## src/rtl/game_pkg.sv

```systemverilog
// Shared definitions for the sprite compositor.
//
// Holds the 6-bit {R[1:0],G[1:0],B[1:0]} colour constants, the sprite edge
// length, the shape indices understood by sprite_rom, and the object slot
// numbering used by sprite_renderer. It also holds the single bounding-box hit
// test that every object slot shares.
package game_pkg;

  localparam int SPRITE_SIZE = 8;

  localparam logic [5:0] BLACK  = 6'b000000;
  localparam logic [5:0] WHITE  = 6'b111111;
  localparam logic [5:0] PURPLE = 6'b100011;
  localparam logic [5:0] BLUE   = 6'b000011;
  localparam logic [5:0] RED    = 6'b110000;
  localparam logic [5:0] GREEN  = 6'b001100;

  localparam logic [1:0] SHP_PLAYER = 2'd0;
  localparam logic [1:0] SHP_WARP   = 2'd1;
  localparam logic [1:0] SHP_ENEMY  = 2'd2;

  // Object slots, in the order the renderer keeps them.
  localparam int NUM_OBJ    = 4;
  localparam int OBJ_PLAYER = 0;
  localparam int OBJ_WARP   = 1;
  localparam int OBJ_ENEMY1 = 2;
  localparam int OBJ_ENEMY2 = 3;

  typedef struct packed {
    logic [9:0] x;
    logic [8:0] y;
  } obj_pos_t;

  // Shadow value before the first capture. The box starts at column 1023,
  // which is never inside active video, so nothing is drawn.
  localparam obj_pos_t OBJ_OFFSCREEN = '{x: 10'h3FF, y: 9'h1FF};

  // Bounding-box test. The right and bottom edges are computed 11 bits wide,
  // so an object near x=1023 cannot wrap around into column 0.
  function automatic logic in_box(input logic [9:0] h, input logic [9:0] v,
                                  input obj_pos_t p, input int size);
    logic [10:0] x_end;
    logic [10:0] y_end;
    x_end = {1'b0, p.x} + 11'(size);
    y_end = {2'b00, p.y} + 11'(size);
    return ({1'b0, h} >= {1'b0, p.x}) && ({1'b0, h} < x_end) &&
           ({1'b0, v} >= {2'b00, p.y}) && ({1'b0, v} < y_end);
  endfunction

endpackage

```

## src/rtl/sprite_renderer_if.sv

```systemverilog
// Bus between the sync generator / game logic and the sprite compositor.
//
// Signals:
//   display_on, hpos, vpos, hsync_in, vsync_in : raw video timing
//   bird_*, warp_*, enemy_one_*, enemy_two_*   : object top-left corners
//   score                                      : current score
//   rgb, hsync_out, vsync_out                  : registered pixel output
// The master modport drives the timing and game state. The slave modport is
// the renderer, which drives the pixel output.
interface sprite_renderer_if;
  logic       display_on;
  logic [9:0] hpos;
  logic [9:0] vpos;
  logic       hsync_in;
  logic       vsync_in;
  logic [9:0] bird_x;
  logic [8:0] bird_y;
  logic [9:0] warp_x;
  logic [8:0] warp_y;
  logic [9:0] enemy_one_x;
  logic [8:0] enemy_one_y;
  logic [9:0] enemy_two_x;
  logic [8:0] enemy_two_y;
  logic [7:0] score;
  logic [5:0] rgb;
  logic       hsync_out;
  logic       vsync_out;

  modport master (
    output display_on, hpos, vpos, hsync_in, vsync_in,
           bird_x, bird_y, warp_x, warp_y,
           enemy_one_x, enemy_one_y, enemy_two_x, enemy_two_y, score,
    input  rgb, hsync_out, vsync_out
  );

  modport slave (
    input  display_on, hpos, vpos, hsync_in, vsync_in,
           bird_x, bird_y, warp_x, warp_y,
           enemy_one_x, enemy_one_y, enemy_two_x, enemy_two_y, score,
    output rgb, hsync_out, vsync_out
  );
endinterface

```

## src/rtl/sprite_rom.sv

```systemverilog
// Combinational 8x8 bitmap ROM.
//
// Ports:
//   shape in 2 : SHP_PLAYER (filled diamond), SHP_WARP (ring), SHP_ENEMY (X)
//   row   in 3 : bitmap row
//   bits  out 8: row bitmap; bit 7 is the leftmost column
// Shape 3 is unused and reads as all-transparent.
module sprite_rom
  import game_pkg::*;
(
  input  logic [1:0] shape,
  input  logic [2:0] row,
  output logic [7:0] bits
);

  always_comb begin
    bits = 8'h00;
    case (shape)
      SHP_PLAYER: begin
        case (row)
          3'd0:    bits = 8'h18;
          3'd1:    bits = 8'h3C;
          3'd2:    bits = 8'h7E;
          3'd3:    bits = 8'hFF;
          3'd4:    bits = 8'hFF;
          3'd5:    bits = 8'h7E;
          3'd6:    bits = 8'h3C;
          default: bits = 8'h18;
        endcase
      end
      SHP_WARP: begin
        case (row)
          3'd0:    bits = 8'h3C;
          3'd1:    bits = 8'h42;
          3'd6:    bits = 8'h42;
          3'd7:    bits = 8'h3C;
          default: bits = 8'h81;
        endcase
      end
      SHP_ENEMY: begin
        case (row)
          3'd0:    bits = 8'h81;
          3'd1:    bits = 8'h42;
          3'd2:    bits = 8'h24;
          3'd3:    bits = 8'h18;
          3'd4:    bits = 8'h18;
          3'd5:    bits = 8'h24;
          3'd6:    bits = 8'h42;
          default: bits = 8'h81;
        endcase
      end
      default: bits = 8'h00;
    endcase
  end

endmodule

```

## src/rtl/sprite_renderer.sv

```systemverilog
// Pixel compositor: player, warp target, two enemies and a score bar.
//
// Ports:
//   clk   : pixel clock
//   reset : synchronous, active-high
//   vga   : sprite_renderer_if.slave. It carries the timing inputs, object
//           positions and score, and the registered rgb and delayed syncs.
// Positions and score are copied into shadow registers on the first blanking
// line (hpos==0, vpos==V_ACTIVE), so a frame always renders from a single
// consistent snapshot. The pipeline is fixed at two cycles: stage 1 holds the
// hit flags, and stage 2 holds the priority-muxed colour.
module sprite_renderer
  import game_pkg::*;
#(
  parameter int SPRITE_SIZE = 8,
  parameter int V_ACTIVE    = 480,
  parameter int BAR_ROWS    = 8
) (
  input  logic clk,
  input  logic reset,
  sprite_renderer_if.slave vga
);

  obj_pos_t obj_in [NUM_OBJ];
  obj_pos_t obj_q  [NUM_OBJ];
  obj_pos_t obj_d  [NUM_OBJ];

  logic [7:0]         score_q, score_d;
  logic [5:0]         frame_cnt_q, frame_cnt_d;
  logic               disp_q, disp_d;
  logic               hs1_q, hs1_d;
  logic               vs1_q, vs1_d;
  logic [NUM_OBJ-1:0] hit_q, hit_d;
  logic               bar_q, bar_d;
  logic [5:0]         rgb_q, rgb_d;
  logic               hs2_q, hs2_d;
  logic               vs2_q, vs2_d;

  logic               capture;
  logic [7:0]         rom_row [NUM_OBJ];
  logic [2:0]         row_off [NUM_OBJ];
  logic [2:0]         col_off [NUM_OBJ];

  assign obj_in[OBJ_PLAYER] = '{x: vga.bird_x,      y: vga.bird_y};
  assign obj_in[OBJ_WARP]   = '{x: vga.warp_x,      y: vga.warp_y};
  assign obj_in[OBJ_ENEMY1] = '{x: vga.enemy_one_x, y: vga.enemy_one_y};
  assign obj_in[OBJ_ENEMY2] = '{x: vga.enemy_two_x, y: vga.enemy_two_y};

  // One ROM per object slot. Only the low 3 bits of each offset matter, and
  // they equal the low bits of the difference, so the subtraction is 3 bits.
  for (genvar i = 0; i < NUM_OBJ; i++) begin : g_obj
    localparam logic [1:0] SHAPE = (i == OBJ_PLAYER) ? SHP_PLAYER :
                                   (i == OBJ_WARP)   ? SHP_WARP   : SHP_ENEMY;
    assign row_off[i] = vga.vpos[2:0] - obj_q[i].y[2:0];
    assign col_off[i] = vga.hpos[2:0] - obj_q[i].x[2:0];
    sprite_rom u_rom (
      .shape (SHAPE),
      .row   (row_off[i]),
      .bits  (rom_row[i])
    );
  end

  // Capture logic: the shadow registers and the frame counter update on the
  // first blanking line.
  always_comb begin
    capture     = (vga.hpos == 10'd0) && (vga.vpos == 10'(V_ACTIVE));
    obj_d       = obj_q;
    score_d     = score_q;
    frame_cnt_d = frame_cnt_q;
    if (capture) begin
      for (int i = 0; i < NUM_OBJ; i++) begin
        obj_d[i] = obj_in[i];
      end
      score_d     = vga.score;
      frame_cnt_d = frame_cnt_q + 6'd1;
    end
  end

  // Stage 1: per-object hit combined with the ROM bit, plus the bar flag.
  // Bit 4 of the frame counter gates the warp: 16 frames on, 16 frames off.
  always_comb begin
    disp_d = vga.display_on;
    hs1_d  = vga.hsync_in;
    vs1_d  = vga.vsync_in;
    hit_d  = '0;
    for (int i = 0; i < NUM_OBJ; i++) begin
      hit_d[i] = in_box(vga.hpos, vga.vpos, obj_q[i], SPRITE_SIZE) &&
                 rom_row[i][3'd7 - col_off[i]];
    end
    hit_d[OBJ_WARP] = hit_d[OBJ_WARP] & ~frame_cnt_q[4];
    bar_d = (vga.vpos < 10'(BAR_ROWS)) && (vga.hpos[9:2] < score_q);
  end

  // Stage 2: priority mux. Blanking forces black no matter what hit.
  always_comb begin
    hs2_d = hs1_q;
    vs2_d = vs1_q;
    if (!disp_q) begin
      rgb_d = BLACK;
    end else if (hit_q[OBJ_ENEMY1] || hit_q[OBJ_ENEMY2]) begin
      rgb_d = RED;
    end else if (hit_q[OBJ_PLAYER]) begin
      rgb_d = PURPLE;
    end else if (hit_q[OBJ_WARP]) begin
      rgb_d = BLUE;
    end else if (bar_q) begin
      rgb_d = WHITE;
    end else begin
      rgb_d = BLACK;
    end
  end

  always_ff @(posedge clk) begin
    if (reset) begin
      for (int i = 0; i < NUM_OBJ; i++) begin
        obj_q[i] <= OBJ_OFFSCREEN;
      end
      score_q     <= '0;
      frame_cnt_q <= '0;
      disp_q      <= 1'b0;
      hs1_q       <= 1'b0;
      vs1_q       <= 1'b0;
      hit_q       <= '0;
      bar_q       <= 1'b0;
      rgb_q       <= BLACK;
      hs2_q       <= 1'b0;
      vs2_q       <= 1'b0;
    end else begin
      obj_q       <= obj_d;
      score_q     <= score_d;
      frame_cnt_q <= frame_cnt_d;
      disp_q      <= disp_d;
      hs1_q       <= hs1_d;
      vs1_q       <= vs1_d;
      hit_q       <= hit_d;
      bar_q       <= bar_d;
      rgb_q       <= rgb_d;
      hs2_q       <= hs2_d;
      vs2_q       <= vs2_d;
    end
  end

  assign vga.rgb       = rgb_q;
  assign vga.hsync_out = hs2_q;
  assign vga.vsync_out = vs2_q;

endmodule

```

## src/flat_wrapper.sv

```systemverilog
// flat-port wrapper written by rule: the top's interface ports become plain ports
module sprite_renderer_flat import game_pkg::*;
#(
  parameter int SPRITE_SIZE = 8,
  parameter int V_ACTIVE    = 480,
  parameter int BAR_ROWS    = 8
)
  (clk, reset, vga_display_on, vga_hpos, vga_vpos, vga_hsync_in, vga_vsync_in, vga_bird_x, vga_bird_y, vga_warp_x, vga_warp_y, vga_enemy_one_x, vga_enemy_one_y, vga_enemy_two_x, vga_enemy_two_y, vga_score, vga_rgb, vga_hsync_out, vga_vsync_out);
  sprite_renderer_if vga_i ();
  input  logic clk;
  input  logic reset;
  input wire logic [$bits(vga_i.display_on)-1:0] vga_display_on;
  input wire logic [$bits(vga_i.hpos)-1:0] vga_hpos;
  input wire logic [$bits(vga_i.vpos)-1:0] vga_vpos;
  input wire logic [$bits(vga_i.hsync_in)-1:0] vga_hsync_in;
  input wire logic [$bits(vga_i.vsync_in)-1:0] vga_vsync_in;
  input wire logic [$bits(vga_i.bird_x)-1:0] vga_bird_x;
  input wire logic [$bits(vga_i.bird_y)-1:0] vga_bird_y;
  input wire logic [$bits(vga_i.warp_x)-1:0] vga_warp_x;
  input wire logic [$bits(vga_i.warp_y)-1:0] vga_warp_y;
  input wire logic [$bits(vga_i.enemy_one_x)-1:0] vga_enemy_one_x;
  input wire logic [$bits(vga_i.enemy_one_y)-1:0] vga_enemy_one_y;
  input wire logic [$bits(vga_i.enemy_two_x)-1:0] vga_enemy_two_x;
  input wire logic [$bits(vga_i.enemy_two_y)-1:0] vga_enemy_two_y;
  input wire logic [$bits(vga_i.score)-1:0] vga_score;
  output wire logic [$bits(vga_i.rgb)-1:0] vga_rgb;
  output wire logic [$bits(vga_i.hsync_out)-1:0] vga_hsync_out;
  output wire logic [$bits(vga_i.vsync_out)-1:0] vga_vsync_out;
  assign vga_i.display_on = vga_display_on;
  assign vga_i.hpos = vga_hpos;
  assign vga_i.vpos = vga_vpos;
  assign vga_i.hsync_in = vga_hsync_in;
  assign vga_i.vsync_in = vga_vsync_in;
  assign vga_i.bird_x = vga_bird_x;
  assign vga_i.bird_y = vga_bird_y;
  assign vga_i.warp_x = vga_warp_x;
  assign vga_i.warp_y = vga_warp_y;
  assign vga_i.enemy_one_x = vga_enemy_one_x;
  assign vga_i.enemy_one_y = vga_enemy_one_y;
  assign vga_i.enemy_two_x = vga_enemy_two_x;
  assign vga_i.enemy_two_y = vga_enemy_two_y;
  assign vga_i.score = vga_score;
  assign vga_rgb = vga_i.rgb;
  assign vga_hsync_out = vga_i.hsync_out;
  assign vga_vsync_out = vga_i.vsync_out;
  sprite_renderer #(.SPRITE_SIZE(SPRITE_SIZE), .V_ACTIVE(V_ACTIVE), .BAR_ROWS(BAR_ROWS)) u_core (.clk(clk), .reset(reset), .vga(vga_i));
endmodule
```

## config.mk

```make
export PLATFORM = ihp-sg13g2
export DESIGN_NAME = sprite_renderer_flat
export DESIGN_NICKNAME = d
export VERILOG_FILES = /design/src/rtl/game_pkg.sv /design/src/rtl/sprite_renderer_if.sv /design/src/rtl/sprite_rom.sv /design/src/rtl/sprite_renderer.sv /design/src/flat_wrapper.sv
export SDC_FILE = /design/constraint.sdc
export NUM_CORES = 1
export LEC_CHECK = 0
export BUFFER_PORTS_ARGS = -buffer_cell sg13g2_buf_2
export CAP_MARGIN = 20
export CORE_MARGIN = 20
export CORE_UTILIZATION = 50
export CTS_BUF_LIST = sg13g2_buf_8
export CTS_CLUSTER_DIAMETER = 120
export CTS_CLUSTER_SIZE = 6
export DETAILED_ROUTE_END_ITERATION = 12
export PLACE_DENSITY = 0.82
export SYNTH_ARGS = -nofsm -noshare
export SYNTH_HDL_FRONTEND = slang
export SYNTH_HIERARCHICAL = 1
export SYNTH_SLANG_ARGS = --single-unit
```

## constraint.sdc

```tcl
create_clock -name clk -period 2.65 [get_ports clk]
set_clock_uncertainty 0.1 [all_clocks]
set_input_delay 0.53 -clock clk [delete_from_list [all_inputs] [get_ports clk]]
set_output_delay 0.53 -clock clk [all_outputs]
set_load 0.02 [all_outputs]
```

## After elaboration in Yosys (flattened, before gate mapping)

Cells that the tools add are included.

| storage, ports and cells | value |
|---|---|
| register bits | 106 |
| output and inout bits | 8 |

| cells by class | value |
|---|---|
| add/sub/neg operators | 21 |
| magnitude comparators | 22 |
| equal/unequal tests | 22 |
| muxes and demuxes | 16 |
| bitwise operators | 3 |
| reduce and logical (&&, ||, !) cells | 35 |

Operators by type and width:

| cell | number |
|---|---|
| $lt 10x11->1 | 8 |
| $pmux 8 s3 | 3 |
| $add 10x4->11 const B | 4 |
| $add 9x4->10 const B | 4 |
| $ge 10x10->1 | 4 |
| $ge 10x9->1 | 4 |
| $eq 3x3->1 const B | 11 |
| $mux 6 | 4 |
| $reduce_or 2->1 | 12 |
| $sub 3x3->3 | 8 |
| $eq 3x2->1 const B | 6 |
| $logic_and 1x1->1 | 18 |
| $lt 3x4->1 const B | 4 |
| $pmux 8 s2 | 1 |
| $bmux 1 s3 | 4 |
| $eq 3x1->1 const B | 4 |
| $sub 3x3->3 const A | 4 |
| $eq 10x9->1 const B | 1 |
| $logic_not 10->1 | 1 |
| $lt 10x4->1 const B | 1 |
| $lt 8x8->1 | 1 |
| $add 6x1->6 const B | 1 |
| $reduce_or 5->1 | 1 |
| $mux 1 | 4 |
| 5 further kinds | 6 |

## Depth between registers and ports, before layout

Gate-level depths: netlist (run 1).

| depth | value |
|---|---|
| depth in word-level cells | 8 |
| depth in mapped cells | 17 |
| depth with buffers taken out | 14 |

## Cells and area by module

Netlist (run 1), hierarchy kept.

Modules (own cells, without submodules):

| module | times used | cells each | area each (µm²) | sequential area each (µm²) |
|---|---|---|---|---|
| sprite_renderer | 1 | 1079 | 14908.4 | 5045.8 |
| sprite_rom | 4 | 35 | 395.5 | 0.0 |

## Worst setup path after synthesis (run 1)

No wires, ideal clock.

| timing path | value |
|---|---|
| kind | input-to-reg |
| from | input vga_vpos[1] |
| to | register u_core.hit_q[3] |
| setup time | 0.135 ns |
| data arrival time | 2.149 ns |
| data required time | 2.415 ns |
| path slack | 0.266 ns |
| cell stages on the path | 17 |
| path buffers | 3 |
| path through | buf_2 -> nand2b_1 -> a21oi_1 -> xnor2_1 -> buf_8 -> and2_1 -> a22oi_1 -> nor2_1 -> mux2_1 -> buf_1 -> mux2_1 -> nand2_1 -> o21ai_1 -> a221oi_1 -> mux2_1 -> or4_1 -> nor4_2 |

RTL lines:

| element | line | source |
|---|---|---|
| from (decl) | flat_wrapper.sv:14 | `input wire logic [$bits(vga_i.vpos)-1:0] vga_vpos;` |
| to (signal assigned) | sprite_renderer.sv:135 | `hit_q <= hit_d;` |
| to (decl) | sprite_renderer.sv:33 | `logic [NUM_OBJ-1:0] hit_q, hit_d;` |

==> results of run 1 <==
-- sequential cells by signal (all words and copies together), names as in the netlist, 4 cells and up --
name / cells
u_core/obj_q: 76
u_core/vga.rgb: 4
u_core/score_q: 8
u_core/frame_cnt_q: 5
u_core/hit_q: 4
-- stage by stage --
| step | std cells | util | total power, mW | instance area, um2 |
|---|---|---|---|---|
| after floorplan | 1348 | - | 2.30 | 17400 |
| after global placement | 1429 | 0.555 | 2.38 | 17900 |
| after detailed placement | 1429 | 0.555 | 2.39 | 17900 |
| after CTS | 1455 | 0.569 | 3.28 | 18300 |
| after global routing | 1455 | 0.569 | 3.39 | 18300 |
| final | 1455 | 0.569 | 3.27 | 18300 |
-- path summary, 6_finish.rpt --
path / from / endpoint / slack, ns / depth (start not counted)
setup / recovery: vga_vpos[1] / u_core/hit_q[0] / 0.21 / 14
hold / removal: u_core/vs1_q / u_core/vga.vsync_out / 0.16 / 1
setup reg to reg: u_core/obj_q[0] / u_core/hit_q[3] / 0.38 / 14
hold reg to reg: u_core/vs1_q / u_core/vga.vsync_out / 0.16 / 1
-- cells by family after synthesis --
family | count (synthesis) | share of synthesized area
XOR/XNOR | 56 | 0.0493
AO/OA/AOI/OAI | 307 | 0.188
multiplexers | 82 | 0.0988
flip-flops | 103 | 0.306
AND/OR/NAND/NOR | 490 | 0.261
buffers and inverters | 179 | 0.0955
other | 2 | 0.000880
-- area by class of cell --
| cell class | count | area (um2) |
|---|---|---|
| inverter | 53 | 303 |
| clock inverter | 9 | 49.0 |
| clock buffer | 17 | 401 |
| multi-input combinational | 935 | 9860 |
| sequential | 103 | 5050 |
| tie | 131 | 951 |
| timing repair buffer | 207 | 1720 |
| fill | 1848 | 13900 |
-- report_power, final --
| group | internal, mW | switching (mW) |
|---|---|---|
| Combinational | 0.195 | 0.249 |
| Sequential | 1.94 | 0.000382 |
| Clock | 0.478 | 0.414 |
| Total | 2.61 | 0.663 |
-- placed cells by master (no fill, tap or decap), drive strengths merged --
cell type | netlist | routed
nor3 | 29 | 29
and3 | 3 | 3
nand3b | 5 | 5
or3 | 2 | 2
nand2 | 89 | 89
inv | 53 | 62
tiehi | 1 | 116
nor2b | 64 | 64
xor2 | 19 | 19
nand3 | 20 | 20
and2 | 12 | 12
o21ai | 147 | 147
nand2b | 64 | 64
a21o | 20 | 20
and4 | 4 | 4
or4 | 3 | 3
mux2 | 76 | 76
buf | 126 | 224
tielo | 1 | 15
xnor2 | 37 | 37
nand4 | 16 | 16
dfrbpq | 103 | 103
mux4 | 6 | 6
a221oi | 37 | 37
or2 | 82 | 82
a22oi | 23 | 23
a21oi | 80 | 80
nor2 | 85 | 85
nor4 | 12 | 12
-- per-layer routing --
metal,routed length [um],GRT usage
Metal5,0,0
Metal4,1610,0.00117
Metal3,15100,0.147
Metal2,18500,0.241
-- critical path, delay by kind of cell --
family,cells,cell delay [ns]
buffers and inverters,3,0.31
XOR/XNOR,2,0.37
multiplexers,1,0.20
AND/OR/NAND/NOR,3,0.34
AO/OA/AOI/OAI,5,0.68
==> out/metrics.cfg, run 1 <==
[timing]
fin_ws_ns = 0.206
setup_violations = 0
hold_slack_ns = 0.160
tightestPinTransition_ns = 0.451
final.period_utilization = 0.922
fin_crit_ns = 2.44
drv_fanout = 1
max_freq_mhz = 409
rsz0062_at_grt = no
tns_ns = 0
slew_viol_final = 0
max_slew_margin = 0.820
hold_violations = 0

[worst_setup_path]
critical_path_class = input port to register
critPathMaxStageDelay_ns = 0.28
crit_top_cell = a221oi_1
endpoint_kind = register
cp-start-kind = input port
critical_path.max_fanout = 8
cp_cell_sequence = buf_2, buf_1, nor2b_1, a21oi_1, xor2_1, nor2_1, a22oi_1, xnor2_1, o21ai_1, mux4_1, inv_1, a221oi_1, nand4_1, a221oi_1
arrival_ns = 2.44
slowest_stage = xor2_1
critical_path_required_ns = 2.65

[synth]
yosys_warnings = 8
synth_top_cell_by_area = dfrbpq_1
synth_common_cells = 147 x o21ai_1, 103 x dfrbpq_1, 89 x nand2_1
yosysMostFrequentCell = o21ai_1
yosysSeqAreaShare = 0.306
synth.area.top_cells = dfrbpq_1 31%, o21ai_1 8.1%, mux2_1 7.0%
ys_ff_latch = 103
yosysTopAreaCellShare = 0.306
yosys.cell_types.count = 41
synthCells = 1219
ys.flop_type = dfrbpq_1
synth_area_um2 = 16500
synth_area_per_cell_um2 = 13.5

[floorplan]
core_area_um2 = 32200
start_util = 0.512
rows = 47
io_pins = 117
die_h_um = 222
taps = 0
die_x_um = 222
dieArea_um2 = 49100

[placement]
routabilityCongestion = 0.508
hpwl_mm = 28.6
port_buffers = 116
place_ws_ns = 0.0205

[clocking]
numCtsBuffers = 17
cts_resized = 0
h-tree-depth = 4
clock_latency_ns = 0.25
clockBufferDepth = 2
cts_sinks = 103
cts_tree = built
cts_root_buf = buf_8
cts_setup_buffers = 0
cts_hold_buf = 0
clk_pin_slew_ns = 0.04

[detailed_routing]
route.detailed.drc = 0
routedWlPerCell_um = 24.2
routed-via-count = 8762
first_pass_iters = 5
drtIter0Drc = 576
routed_wl_mm = 35.2
postRouteAntennaNets = 0
viasPerCell = 6.02

[finish]
fin_nets = 1557
drive_gt1_frac = 0.111
area_growth_pct = 11.1
diodes = 0

[power]
power_density_nw_per_um2 = 179
ir_worst_vdd_mv = 8.07
leakage_nw = 955

[global_routing]
grt_use_total = 0.0946
grt_max_degree = 17
overflow = 0
grt_pass1_vias = 8480
grt_pass1_wl_mm = 54.0
antenna_found_initial = 0

[flow_run]
maxCapViolCount = 0

[status]
status = finished, violations left
violations = fanout limit

[worst_hold_path]
holdCritPathClass = register to register

Power figures use the tool's default switching activity.
==> run 2: changes to the inputs <==
--- a/config.mk
+++ b/config.mk
@@ -7,12 +7,14 @@
 export LEC_CHECK = 0
 export BUFFER_PORTS_ARGS = -buffer_cell sg13g2_buf_2
 export CAP_MARGIN = 20
+export CORE_ASPECT_RATIO = 0.7
 export CORE_MARGIN = 20
 export CORE_UTILIZATION = 50
 export CTS_BUF_LIST = sg13g2_buf_8
 export CTS_CLUSTER_DIAMETER = 120
 export CTS_CLUSTER_SIZE = 6
 export DETAILED_ROUTE_END_ITERATION = 12
+export MAX_ROUTING_LAYER = Metal4
 export PLACE_DENSITY = 0.82
 export SYNTH_ARGS = -nofsm -noshare
 export SYNTH_HDL_FRONTEND = slang
==> run 2 against run 1 <==
  * The run still ends with fanout limit unresolved
  * Global-route usage is 3.8 points higher
  * Die area is 0.47% higher
  * Critical endpoint is now u_core/hit_q[1]
  * Power down 0.26%
  * Maximum frequency up 0.72%
  * Final area about the same
  * Via count rose by 0.14%
  * Core utilization grew 0.61 points
  * Worst setup slack better by 0.017 ns
  * Sequential share of layout area hardly changed
  * Clock-buffer cell count stayed put
  * Critical path type unchanged
  * Routed wire length is 1.2% higher
  * Clock power down 0.7%
==> out/metrics.cfg, run 2 (synthesized netlist as in run 1, its figures left out) <==
[timing]
rsz0062_at_grt = no
drv_fanout = 1
tns_ns = 0
tightestPinTransition_ns = 0.418
setup_violations = 0
slew_viol_final = 0
max_freq_mhz = 412
hold_violations = 0
final.period_utilization = 0.916
fin_crit_ns = 2.43
max_slew_margin = 0.833

[power]
ir_worst_vdd_mv = 4.87
fin_total_pwr_mw = 3.27
power_density_nw_per_um2 = 178
leakage_nw = 932

[floorplan]
taps = 0
die_x_um = 257
dieArea_um2 = 49300
die_h_um = 192
start_util = 0.517
core_area_um2 = 31900
rows = 39
io_pins = 117

[finish]
area_growth_pct = 11.2
top_register = u_core/obj_q
final_common_cell = o21ai_1
top_regs = u_core/obj_q: 76 flops, u_core/score_q: 8 flops, u_core/frame_cnt_q: 5 flops
largest_reg_flops = 76
most-common-layout-cells = 147 x o21ai_1, 117 x buf_2, 116 x tiehi
fill_cells = 1851
drive_gt1_frac = 0.110
diodes = 0
fin_nets = 1556

[detailed_routing]
dr_wl_metal3_mm = 16.9
metal4_wirelength_mm = 1.06
route.detailed.drc = 0
routed_wl_mm = 35.6
drtIter0Drc = 469
routedWlPerCell_um = 24.5
routed-via-count = 8774
first_pass_iters = 5
postRouteAntennaNets = 0
metal2_length_mm = 17.7
viasPerCell = 6.03

[global_routing]
grt_use_total = 0.132
grt_pass1_vias = 8856
grt_pass1_wl_mm = 55.6
grt_max_degree = 17
antenna_found_initial = 0
overflow = 0

[clocking]
cts_tree = built
numCtsBuffers = 17
cts_setup_buffers = 0
cts_sinks = 103
clk_pin_slew_ns = 0.03
cts_resized = 0
clock_latency_ns = 0.25
cts_hold_buf = 0
cts_root_buf = buf_8
clockBufferDepth = 2
h-tree-depth = 4

[worst_setup_path]
critical_path_class = input port to register
critPathMaxStageDelay_ns = 0.30
setup.worst_path.start = vga_vpos[1]
cp-start-kind = input port
endpoint_kind = register
r2r_setup_slack_ns = 0.38
worstReg2RegEnd = u_core/hit_q[3]
arrival_ns = 2.45
critical_path_required_ns = 2.67
cp_cell_sequence = buf_2, buf_2, nand2b_1, a21oi_1, xnor2_1, and2_1, a22oi_1, xnor2_1, o21ai_1, mux4_1, mux2_1, nand2_1, a221oi_1, and4_1
critical_path.max_fanout = 7
crit_end = u_core/hit_q[1]
reg2regPathDepth = 15
r2r-start = u_core/obj_q[0]
slowest_stage = xnor2_1

[placement]
hpwl_mm = 29.4
port_buffers = 116
routabilityCongestion = 0.648

[flow_run]
maxCapViolCount = 0

[status]
violations = fanout limit
status = finished, violations left

[worst_hold_path]
min_path_cells = 1
holdCritPathClass = register to register

run 2: changes by cell type in the layout (fill, tap and decap cells not counted), sizes merged:
cell  previous run  this run
buf            224       223
run 2: report_power, final:
part / switching [mW] / internal (mW)
logic: 0.247 / 0.194
registers: 0.000416 / 1.94
clock network: 0.408 / 0.478
total: 0.655 / 2.61
run 2: per-layer routing:
metal | GRT usage | share of wire
Metal2 | 0.222 | 0.50
Metal3 | 0.165 | 0.47
Metal4 | 0.000179 | 0.030
Metal5 | - | 0
run 2: layout make-up:
type,instances,area (um2),area share
Tie cell,131,951,0.0519
Inverter,53,303,0.0165
Multi-Input combinational cell,935,9860,0.538
Clock inverter,9,49.0,0.00267
Sequential cell,103,5050,0.275
Timing Repair Buffer,206,1730,0.0944
Clock buffer,17,401,0.0219
run 2: critical path: cells and delay by family:
| kind | cells | cell delay (ns) |
|---|---|---|
| AO/OA/AOI/OAI | 4 | 0.49 |
| XOR/XNOR | 2 | 0.43 |
| buffers and inverters | 2 | 0.24 |
| multiplexers | 2 | 0.29 |
| AND/OR/NAND/NOR | 4 | 0.48 |
run 2: worst min path at each step:
| stage | from | slack (ns) | endpoint |
|---|---|---|---|
| 2_1_floorplan | u_core/hs1_q | 0.15 | u_core/vga.hsync_out |
| 3_3_place_gp | u_core/hs1_q | 0.15 | u_core/vga.hsync_out |
| 3_5_place_dp | u_core/hs1_q | 0.15 | u_core/vga.hsync_out |
| 4_1_cts | u_core/hs1_q | 0.16 | u_core/vga.hsync_out |
| 5_1_grt | u_core/vs1_q | 0.17 | u_core/vga.vsync_out |
| 6_report | u_core/hs1_q | 0.16 | u_core/vga.hsync_out |
run 2: stage by stage:
| step | area (um2) | util | std cells | setup slack, ns | hold slack [ns] |
|---|---|---|---|---|---|
| 6_report | 18300 | 0.575 | 1454 | 0.224 | 0.159 |
| 5_1_grt | 18300 | 0.575 | 1454 | 0.0792 | 0.171 |
| 4_1_cts | 18300 | 0.575 | 1454 | 0.256 | 0.163 |
| 3_5_place_dp | 17900 | 0.560 | 1428 | -0.00552 | 0.153 |
| 3_3_place_gp | 17900 | 0.560 | 1428 | 0.130 | 0.148 |
| 2_1_floorplan | 17400 | - | 1348 | 0.266 | 0.146 |
==> run 3: changes to the inputs <==
--- a/config.mk
+++ b/config.mk
@@ -14,7 +14,6 @@
 export CTS_CLUSTER_DIAMETER = 120
 export CTS_CLUSTER_SIZE = 6
 export DETAILED_ROUTE_END_ITERATION = 12
-export MAX_ROUTING_LAYER = Metal4
 export PLACE_DENSITY = 0.82
 export SYNTH_ARGS = -nofsm -noshare
 export SYNTH_HDL_FRONTEND = slang
==> run 3 against run 2 <==
  * The run still ends with fanout limit unresolved
  * Flip-flop and latch count unchanged
  * Register-to-register slack about the same
  * Critical path type unchanged
  * Clock-buffer cell count stayed put
  * Die area is the same
  * Combinational power about the same
  * Critical endpoint unchanged
  * Final area unchanged
  * Hold slack about the same
==> out/metrics.cfg, run 3 (synthesized netlist as in run 1, its figures left out) <==
[floorplan]
dieArea_um2 = 49300
start_util = 0.517
die_h_um = 192
die_x_um = 257
rows = 39
io_pins = 117
taps = 0
core_area_um2 = 31900

[worst_setup_path]
endpoint_kind = register
cp_cell_sequence = buf_2, buf_2, nand2b_1, a21oi_1, xnor2_1, and2_1, a22oi_1, xnor2_1, o21ai_1, mux4_1, mux2_1, nand2_1, a221oi_1, and4_1
cpLargestDelayFamily = compound AO/OA/AOI/OAI gates
cp-start-kind = input port
slowest_stage = xnor2_1
critical_path_class = input port to register
critPathMaxStageDelay_ns = 0.29
critical_path.max_fanout = 7
arrival_ns = 2.46
critical_path_required_ns = 2.67
cp_num_buf_inv = 2
r2r_setup_slack_ns = 0.38

[status]
violations = fanout limit
status = finished, violations left

[detailed_routing]
first_pass_iters = 5
routed_wl_mm = 35.6
drtIter0Drc = 456
postRouteAntennaNets = 0
routedWlPerCell_um = 24.5
viasPerCell = 6.02
route.detailed.drc = 0
routed-via-count = 8749

[global_routing]
grt_use_total = 0.0955
grt_max_degree = 17
grt_pass1_vias = 8791
grt_pass1_wl_mm = 55.6
overflow = 0
antenna_found_initial = 0

[timing]
hold_violations = 0
tns_ns = 0
max_freq_mhz = 410
rsz0062_at_grt = no
hold_slack_ns = 0.159
fin_ws_ns = 0.210
final.period_utilization = 0.921
tightestPinTransition_ns = 0.404
slew_viol_final = 0
setup_violations = 0
fin_crit_ns = 2.44
max_slew_margin = 0.839
drv_fanout = 1

[power]
power_density_nw_per_um2 = 178
leakage_nw = 932
ir_worst_vdd_mv = 4.86
fin_total_pwr_mw = 3.27

[clocking]
cts_setup_buffers = 0
h-tree-depth = 4
clock_latency_ns = 0.25
cts_sinks = 103
cts_root_buf = buf_8
cts_hold_buf = 0
cts_resized = 0
numCtsBuffers = 17
clockBufferDepth = 2
clk_pin_slew_ns = 0.03
cts_tree = built

[finish]
largest_reg_flops = 76
top_regs = u_core/obj_q: 76 flops, u_core/score_q: 8 flops, u_core/frame_cnt_q: 5 flops
final_area_um2 = 18300
diodes = 0
final_cell_count_no_fill = 1454
final_common_cell = o21ai_1
final_util = 0.575
top_register = u_core/obj_q
fin_nets = 1556
most-common-layout-cells = 147 x o21ai_1, 117 x buf_2, 116 x tiehi
area_growth_pct = 11.2
drive_gt1_frac = 0.110

[placement]
routabilityCongestion = 0.522
placed_area_um2 = 17900
port_buffers = 116
dp.cells = 1428
hpwl_mm = 29.4
place_ws_ns = -0.00552

[flow_run]
maxCapViolCount = 0

[worst_hold_path]
holdCritPathClass = register to register

[run 3: routing by layer]
layer	vias to the layer above	GRT usage	wire (um)
Metal5	-	0.000773	106
Metal4	9	0.000983	1220
Metal3	242	0.165	16700
Metal2	3927	0.221	17600
Metal1	4571	-	-
[run 3: power by group]
group	total, mW	switching, mW	internal (mW)
Clock	0.887	0.408	0.478
Combinational	0.440	0.246	0.194
Sequential	1.94	0.000416	1.94
Total	3.27	0.654	2.61
[run 3: area by class of cell]
| cell class | count | area, um2 |
|---|---|---|
| Tie cell | 131 | 951 |
| Sequential cell | 103 | 5050 |
| Clock inverter | 9 | 49.0 |
| Clock buffer | 17 | 401 |
| Fill cell | 1851 | 13600 |
| Timing Repair Buffer | 206 | 1730 |
| Inverter | 53 | 303 |
| Multi-Input combinational cell | 935 | 9860 |
[run 3: worst paths after layout]
check / from / end / depth (start not counted)
setup / recovery: vga_vpos[1] / u_core/hit_q[1] / 14
setup reg to reg: u_core/obj_q[0] / u_core/hit_q[3] / 15
hold reg to reg: u_core/hs1_q / u_core/vga.hsync_out / 1
hold / removal: u_core/hs1_q / u_core/vga.hsync_out / 1
